File: src/rtl/display_7seg_scan.sv
// Two-digit time-multiplexed 7-segment driver with per-slot anode blanking,
// optional leading-zero suppression and frame-coherent capture of Tens/Units.
module display_7seg_scan #(
   parameter int unsigned REFRESH_DIV    = 100000,
   parameter int unsigned BLANK_CYCLES   = 16,
   parameter int unsigned SEG_ACTIVE_LOW = 1,
   parameter int unsigned AN_ACTIVE_LOW  = 1,
   parameter int unsigned BLANK_LZ       = 1
) (
   input  logic       CLK,
   input  logic       Reset,
   input  logic [3:0] Units,
   input  logic [3:0] Tens,
   output logic [6:0] Seg,
   output logic [1:0] AN,
   output logic       Frame_Tick
);

   localparam int unsigned CW = (REFRESH_DIV > 2) ? $clog2(REFRESH_DIV) : 1;
   localparam logic [CW-1:0] SLOT_LAST  = CW'(REFRESH_DIV - 1);
   localparam logic [CW-1:0] BLANK_LAST = CW'(BLANK_CYCLES - 1);
   localparam logic [1:0]    AN_OFF     = (AN_ACTIVE_LOW != 0) ? 2'b11 : 2'b00;
   localparam logic [6:0]    SEG_OFF    = (SEG_ACTIVE_LOW != 0) ? 7'h7F : 7'h00;

   typedef enum logic [1:0] {StUBlank, StUOn, StTBlank, StTOn} state_t;

   state_t        state_q, state_d;
   logic [CW-1:0] cnt_q, cnt_d;
   logic [3:0]    units_q, units_d;
   logic [3:0]    tens_q, tens_d;
   logic [6:0]    seg_d;
   logic [1:0]    an_d;
   logic          tick_d;
   logic [1:0]    an_on;
   logic [6:0]    seg_hi;

   function automatic logic [6:0] decode(input logic [3:0] d);
      logic [6:0] s;
      case (d)
         4'd0:    s = 7'h3F;
         4'd1:    s = 7'h06;
         4'd2:    s = 7'h5B;
         4'd3:    s = 7'h4F;
         4'd4:    s = 7'h66;
         4'd5:    s = 7'h6D;
         4'd6:    s = 7'h7D;
         4'd7:    s = 7'h07;
         4'd8:    s = 7'h7F;
         4'd9:    s = 7'h6F;
         default: s = 7'h40;
      endcase
      return s;
   endfunction

   always_comb begin
      state_d = state_q;
      cnt_d   = cnt_q + 1'b1;
      units_d = units_q;
      tens_d  = tens_q;
      tick_d  = 1'b0;
      unique case (state_q)
         StUBlank: if (cnt_q == BLANK_LAST) state_d = StUOn;
         StUOn: begin
            if (cnt_q == SLOT_LAST) begin
               state_d = StTBlank;
               cnt_d   = '0;
            end
         end
         StTBlank: if (cnt_q == BLANK_LAST) state_d = StTOn;
         StTOn: begin
            if (cnt_q == SLOT_LAST) begin
               state_d = StUBlank;
               cnt_d   = '0;
               units_d = Units;
               tens_d  = Tens;
               tick_d  = 1'b1;
            end
         end
         default: begin
            state_d = StUBlank;
            cnt_d   = '0;
         end
      endcase
   end

   // Outputs are derived from the next state and next shadow so the
   // registered anode and segment values always change on the same edge.
   always_comb begin
      an_on  = 2'b00;
      seg_hi = 7'h00;
      unique case (state_d)
         StUOn: begin
            an_on  = 2'b01;
            seg_hi = decode(units_d);
         end
         StTOn: begin
            if (!((BLANK_LZ != 0) && (tens_d == 4'd0))) begin
               an_on  = 2'b10;
               seg_hi = decode(tens_d);
            end
         end
         default: begin
            an_on  = 2'b00;
            seg_hi = 7'h00;
         end
      endcase
      an_d  = (AN_ACTIVE_LOW != 0) ? ~an_on : an_on;
      seg_d = (SEG_ACTIVE_LOW != 0) ? ~seg_hi : seg_hi;
   end

   always_ff @(posedge CLK or negedge Reset) begin
      if (!Reset) begin
         state_q    <= StUBlank;
         cnt_q      <= '0;
         units_q    <= 4'd0;
         tens_q     <= 4'd0;
         AN         <= AN_OFF;
         Seg        <= SEG_OFF;
         Frame_Tick <= 1'b0;
      end else begin
         state_q    <= state_d;
         cnt_q      <= cnt_d;
         units_q    <= units_d;
         tens_q     <= tens_d;
         AN         <= an_d;
         Seg        <= seg_d;
         Frame_Tick <= tick_d;
      end
   end

endmodule

File: config.mk
export PLATFORM = ihp-sg13g2
export DESIGN_NAME = display_7seg_scan
export DESIGN_NICKNAME = d
export VERILOG_FILES = /design/src/rtl/display_7seg_scan.sv
export SDC_FILE = /design/constraint.sdc
export NUM_CORES = 1
export LEC_CHECK = 0
export BUFFER_PORTS_ARGS = -buffer_cell sg13g2_buf_4
export CORE_ASPECT_RATIO = 2
export CORE_UTILIZATION = 40
export DETAILED_ROUTE_END_ITERATION = 12
export PLACE_DENSITY_LB_ADDON = 0.25
export RECOVER_POWER = 100
export SETUP_SLACK_MARGIN = 0.15
export SLEW_MARGIN = 0
export SYNTH_ARGS = -nofsm -noshare
export SYNTH_HDL_FRONTEND = slang
export SYNTH_SLANG_ARGS = --single-unit
export TNS_END_PERCENT = 30
File: constraint.sdc
create_clock -name CLK -period 4.2 [get_ports CLK]
set_clock_uncertainty 0.15 [all_clocks]
set_input_delay 0.42 -clock CLK [delete_from_list [all_inputs] [get_ports CLK]]
set_output_delay 0.42 -clock CLK [all_outputs]
set_load 0.1 [all_outputs]
==> impl_metrics.json, run 1 <==
{
  "outcome": "complete, no violations",
  "drive_gt1_frac": 0.0843,
  "die_w_um": 103,
  "worstSkewPairLatency_ns": 0.22,
  "drv_cap": 0,
  "yosysTopAreaCellShare": 0.485,
  "drtAntennaViolNets": 0,
  "drv_fanout": 0,
  "track_usage": 0.0561,
  "die_area_sq_mm": 0.0177,
  "worst-setup-path-type": "reg2reg",
  "cts.path.max_buffers": 2,
  "hpwlAfterDp_um": 4860,
  "hold_violations": 0,
  "cts_tree": "built",
  "power_density_mw_per_mm2": 159,
  "cts_made_buffers": 9,
  "initial_core_util": 0.417,
  "portBuffers": 19,
  "dp_slack_ns": 2.03,
  "crit_path_max_incr_delay_ns": 0.27,
  "clkTransAtPathRegs_ns": 0.04,
  "antenna_found_initial": 0,
  "period_share": 0.561,
  "yosys.cell_types.count": 32,
  "grt_overflow": 0,
  "antenna_cells": 0,
  "n_tap_cell": 0,
  "setup_viol": 0,
  "path_cells": "or4_1 -> nor4_1 -> and4_1 -> buf_1 -> buf_1 -> mux2_2 -> inv_1 -> or2_1 -> o21ai_1 -> a21oi_1",
  "cp_common_cell": "buf_1",
  "io_pins": 20,
  "synthToLayoutAreaGrowth_pct": 7.48,
  "drt_iter0_drc": 84,
  "ys_ff_latch": 37,
  "htreeDepth": 3,
  "synthTopCellsByArea": "dfrbpq_1 49%, mux2_1 5.8%, mux2_2 4.3%, xor2_1 3.9%, nor2_1 3.5%",
  "routedWlPerCell_um": 25.2,
  "critPathMaxFanout": 8,
  "rsz0062_at_grt": "false",
  "num_vias": 1596,
  "period_minus_slack_ns": 2.36,
  "final_max_slew_viol_count": 0,
  "crit_required_ns": 4.12,
  "die_h_um": 172,
  "cts.sinks": 37,
  "coreArea_sq_mm": 0.00895,
  "irDropWorstVdd_mv": 1.96,
  "grt_max_degree": 9,
  "synth_most_common_cell": "dfrbpq_1",
  "yosys_warnings": 1,
  "synth_top_area_cell": "dfrbpq_1",
  "synth_flop_cell": "dfrbpq_1",
  "cts_resized": 0,
  "tightest_slew_ns": 0.427,
  "power.leakage_nw": 322,
  "maxClockFrequency_mhz": 425,
  "grt_pass1_vias": 1558,
  "routed_wirelength_um": 6290,
  "cts_setup_buffers": 0,
  "synth_common_cells": "37 x dfrbpq_1, 22 x inv_1, 18 x nor2_1, 15 x nand2_1, 14 x o21ai_1",
  "hold_path_class": "reg2reg",
  "yosysSeqAreaShare": 0.485,
  "startpoint_type": "flop",
  "setup_tns_ns": 0,
  "crit_family": "simple AND/OR/NAND/NOR gates",
  "num_rows": 35,
  "viasPerCell": 6.41,
  "crit_path_top_delay_cell": "and4_1",
  "grt_pass1_wl_um": 10400,
  "drc_errors": 0,
  "nets": 258,
  "syn_inst": 214,
  "crit_start": "cnt_q[12]$_DFF_PN0_",
  "r2r_start": "cnt_q[12]$_DFF_PN0_",
  "syn_area_sq_mm": 0.00374,
  "ctsHoldBuffers": 0,
  "end_kind": "flop",
  "synthesis.nets": 224,
  "gp_congestion": 0.469,
  "hold_path_startpoint": "cnt_q[11]$_DFF_PN0_",
  "dr.pass1.iters": 4,
  "root_buffer": "buf_4",
  "avgSynthCellArea_sq_um": 17.5,
  "path_buf_inv": 3,
  "holdWs_ns": 0.154,
  "max_slew_margin": 0.830,
  "worst_slack_ns": 1.84,
  "worstPathArrival_ns": 2.28
}
-- worst paths after layout --
| kind | endpoint | slack (ns) | cells after the start |
|---|---|---|---|
| min | cnt_q[11]$_DFF_PN0_ | 0.15 | 1 |
| min in group asynchronous | Seg[2]$_DFF_PN1_ | 0.31 | 1 |
| max | Seg[6]$_DFF_PN1_ | 1.84 | 10 |
| max reg2reg | Seg[6]$_DFF_PN1_ | 1.84 | 10 |
| max in group asynchronous | Seg[6]$_DFF_PN1_ | 3.06 | 3 |
| min reg2reg | cnt_q[11]$_DFF_PN0_ | 0.15 | 1 |
-- sequential cells by signal, indices dropped and copies added, names as in the netlist --
register / flops
cnt_q: 17
Seg: 7
tens_q: 4
units_q: 4
AN: 2
state_q: 2
Frame_Tick: 1
-- cell usage in the layout (no fill, tap or decap), drive strengths merged --
master and count:
buf 39, dfrbpq 37, inv 27, mux2 20, nor2 18, nand2 15
o21ai 14, a21oi 10, xor2 10, xnor2 8, nand3 7, and4 5
and2 5, nand2b 5, a21o 5, nand4 4, or4 3, or2 3
nor2b 3, nor4 2, nor3 2, nand3b 2, or3 2, and3 1
a22oi 1, a221oi 1
-- routing by layer --
layer	wire length (um)	part of all wire	vias up	GRT usage
Metal1	-	-	817	-
Metal2	3920	0.62	749	0.172
Metal3	2220	0.35	30	0.0669
Metal4	145	0.023	0	0.000560
Metal5	0	0	-	0
-- layout make-up --
type | count | area, sq um
Fill cell | 563 | 4940
Sequential cell | 37 | 1810
Timing Repair Buffer | 30 | 276
Clock buffer | 9 | 131
Clock inverter | 3 | 16.3
Inverter | 24 | 132
Multi-Input combinational cell | 146 | 1650
-- per-stage QoR --
stage | total power [W] | std cells | area, sq um | utilization
detailed placement | 0.000484 | 237 | 3970 | 0.444
CTS | 0.000646 | 249 | 4120 | 0.460
global placement | 0.000484 | 237 | 3970 | 0.444
finish | 0.000639 | 249 | 4020 | 0.448
floorplan | 0.000472 | 214 | 3740 | -
global route | 0.000663 | 249 | 4020 | 0.448
-- power by group --
group	internal [W]	switching, W
registers	0.000463	0
logic	0.00000579	0.00000866
clock network	0.0000806	0.0000807
total	0.000550	0.0000894
-- kinds of logic (layout without fill, tap and decap cells) --
| family | Yosys count | count (layout) | share of synthesized area |
|---|---|---|---|
| DFF | 37 | 37 | 0.485 |
| AOI/OAI and AO/OA | 31 | 31 | 0.0821 |
| muxes | 20 | 20 | 0.101 |
| xor gates and xnor gates | 18 | 18 | 0.0699 |
| and+or+nand+nor | 77 | 77 | 0.194 |
| buffers and inverters | 31 | 66 | 0.0680 |
Power figures use the tool's default switching activity.
==> run 2, diff against run 1 <==
==> constraint.sdc (replaced) <==
create_clock -name CLK -period 2.1 [get_ports CLK]
set_clock_uncertainty 0.15 [all_clocks]
set_input_delay 0.21 -clock CLK [delete_from_list [all_inputs] [get_ports CLK]]
set_output_delay 0.21 -clock CLK [all_outputs]
set_load 0.1 [all_outputs]
==> run 2 against run 1 <==
Hold slack lost 0.061 ns; die area did not move; critical path depth fell by 2; sequential power grew 100%; fmax up 24%; utilization rose by 0.99 points; clock power rose by 95%; non-clock buffer count is 7 higher; cell area is 2.2% higher; critical endpoint is now Seg[3]$_DFF_PN1_; largest power group unchanged; highest routed layer unchanged.
==> impl_metrics.json, run 2 (synthesis results as in run 1) <==
{
  "outcome": "complete, no violations",
  "htreeDepth": 3,
  "worstPathArrival_ns": 1.86,
  "clkTransAtPathRegs_ns": 0.04,
  "cts.sinks": 37,
  "wl_metal3_um": 2220,
  "grt_pass1_vias": 1586,
  "hold_path_class": "in2reg",
  "crit_required_ns": 2.05,
  "portBuffers": 19,
  "n_tap_cell": 0,
  "drive_gt1_frac": 0.102,
  "num_rows": 35,
  "power.leakage_nw": 316,
  "power_density_mw_per_mm2": 310,
  "critPathMaxFanout": 8,
  "die_area_sq_mm": 0.0177,
  "period_minus_slack_ns": 1.90,
  "die_w_um": 103,
  "routed_wirelength_um": 6340,
  "max_slew_margin": 0.833,
  "end_kind": "flop",
  "routedWlPerCell_um": 24.8,
  "root_buffer": "buf_4",
  "worstSkewPairLatency_ns": 0.22,
  "fin_util": 0.458,
  "hpwlAfterDp_um": 4880,
  "setup_viol": 0,
  "antenna_found_initial": 0,
  "regMostFlops": "cnt_q",
  "viasPerCell": 6.16,
  "track_usage": 0.0544,
  "die_h_um": 172,
  "fillers": 555,
  "startpoint_type": "flop",
  "worst_slack_ns": 0.197,
  "rsz0062_at_grt": "false",
  "drc_errors": 0,
  "period_share": 0.906,
  "dr.pass1.iters": 4,
  "fin_cells": 256,
  "final_common_cell": "dfrbpq_1",
  "reg_top3": "cnt_q: 17 flops, Seg: 7 flops",
  "gp_congestion": 0.489,
  "largest_reg_flops": 17,
  "multi_input_area_sq_mm": 0.00167,
  "irDropWorstVdd_mv": 1.51,
  "final-seq-area_sq_mm": 0.00181,
  "antenna_cells": 0,
  "maxClockFrequency_mhz": 525,
  "io_pins": 20,
  "grt_overflow": 0,
  "layout_common_cells": "37 x dfrbpq_1, 28 x buf_1, 25 x inv_1",
  "wl_metal4_um": 125,
  "synthToLayoutAreaGrowth_pct": 9.86,
  "cts.path.max_buffers": 2,
  "worst-setup-path-type": "reg2reg",
  "coreArea_sq_mm": 0.00895,
  "num_vias": 1578,
  "drtAntennaViolNets": 0,
  "final_area_sq_mm": 0.00410,
  "grt_pass1_wl_um": 10000,
  "grt_max_degree": 9,
  "dp_slack_ns": 0.179,
  "cts_tree": "built",
  "wl_metal2_um": 3990,
  "initial_core_util": 0.417,
  "drv_cap": 0,
  "drv_fanout": 0,
  "tightest_slew_ns": 0.420,
  "place_inst": 238,
  "nets": 265,
  "drt_iter0_drc": 93,
  "setup_tns_ns": 0,
  "placed_cell_area_sq_mm": 0.00400,
  "cts_made_buffers": 9,
  "final_max_slew_viol_count": 0,
  "hold_violations": 0
}
run 2: cell types whose count changed in the layout (fill, tap and decap cells not counted):
cell    previous run  this run
buf_1             22        28
inv_2              1         2
inv_1             26        25
nor4_1             2         1
nor3_1             2         1
nor3_2             0         1
mux2_2             3         4
buf_8              0         1
mux2_1            17        16
nor4_2             0         1
run 2: path summary, 6_finish.rpt:
check                                           end                 from  slack (ns)  cells past startpoint
worst max-delay path               Seg[3]$_DFF_PN1_  cnt_q[12]$_DFF_PN0_        0.20                      8
worst min-delay path            tens_q[0]$_DFF_PN0_              Tens[0]        0.09                      2
worst max register to register     Seg[3]$_DFF_PN1_  cnt_q[12]$_DFF_PN0_        0.20                      8
worst min register to register   cnt_q[3]$_DFF_PN0_   cnt_q[3]$_DFF_PN0_        0.15                      1
max in group asynchronous          Seg[3]$_DFF_PN1_                Reset        1.13                      3
min in group asynchronous       tens_q[0]$_DFF_PN0_                Reset        0.17                      1
run 2: final cells by class:
cell class                 instances  share of cell area
sequential                        37               0.442
clock buffer                       9              0.0318
clock inverter                     3             0.00398
multi-input combinational        146               0.406
timing repair buffer              37              0.0836
inverter                          24              0.0327
run 2: repair_timing:
item,CTS,global route
endpoints found under the setup margin,0,7
hold endpoints to repair,0,0
hold buffers,0,0
setup buffers,0,6
gates resized for setup,0,2
run 2: power breakdown:
part | total [W] | switching (W) | internal (W)
combinational | 0.0000294 | 0.0000175 | 0.0000118
clock | 0.000316 | 0.000155 | 0.000161
sequential | 0.000927 | 0 | 0.000927
run 2: worst max-delay path, stage by stage, from the launching register on:
cell and delay [ns]:
dfrbpq_1 0.22, or4_1 0.23, nor4_2 0.18, and4_1 0.28
mux2_1 0.19, inv_2 0.09, nor2_1 0.11, mux2_1 0.20
a21o_1 0.13
run 2: routing by layer:
metal / GRT usage / up-vias / part of all wire
Metal5: 0 / - / 0
Metal3: 0.0676 / 24 / 0.35
Metal4: 0 / 0 / 0.020
Metal2: 0.164 / 714 / 0.63
Metal1: - / 840 / -
run 2: per-stage QoR:
step / total power, W / hold slack (ns)
after CTS: 0.00129 / 0.0375
after detailed placement: 0.000968 / 0.136
after global routing: 0.00131 / 0.0690
after floorplan: 0.000943 / 0.113
after global placement: 0.000968 / 0.126
final: 0.00127 / 0.0924
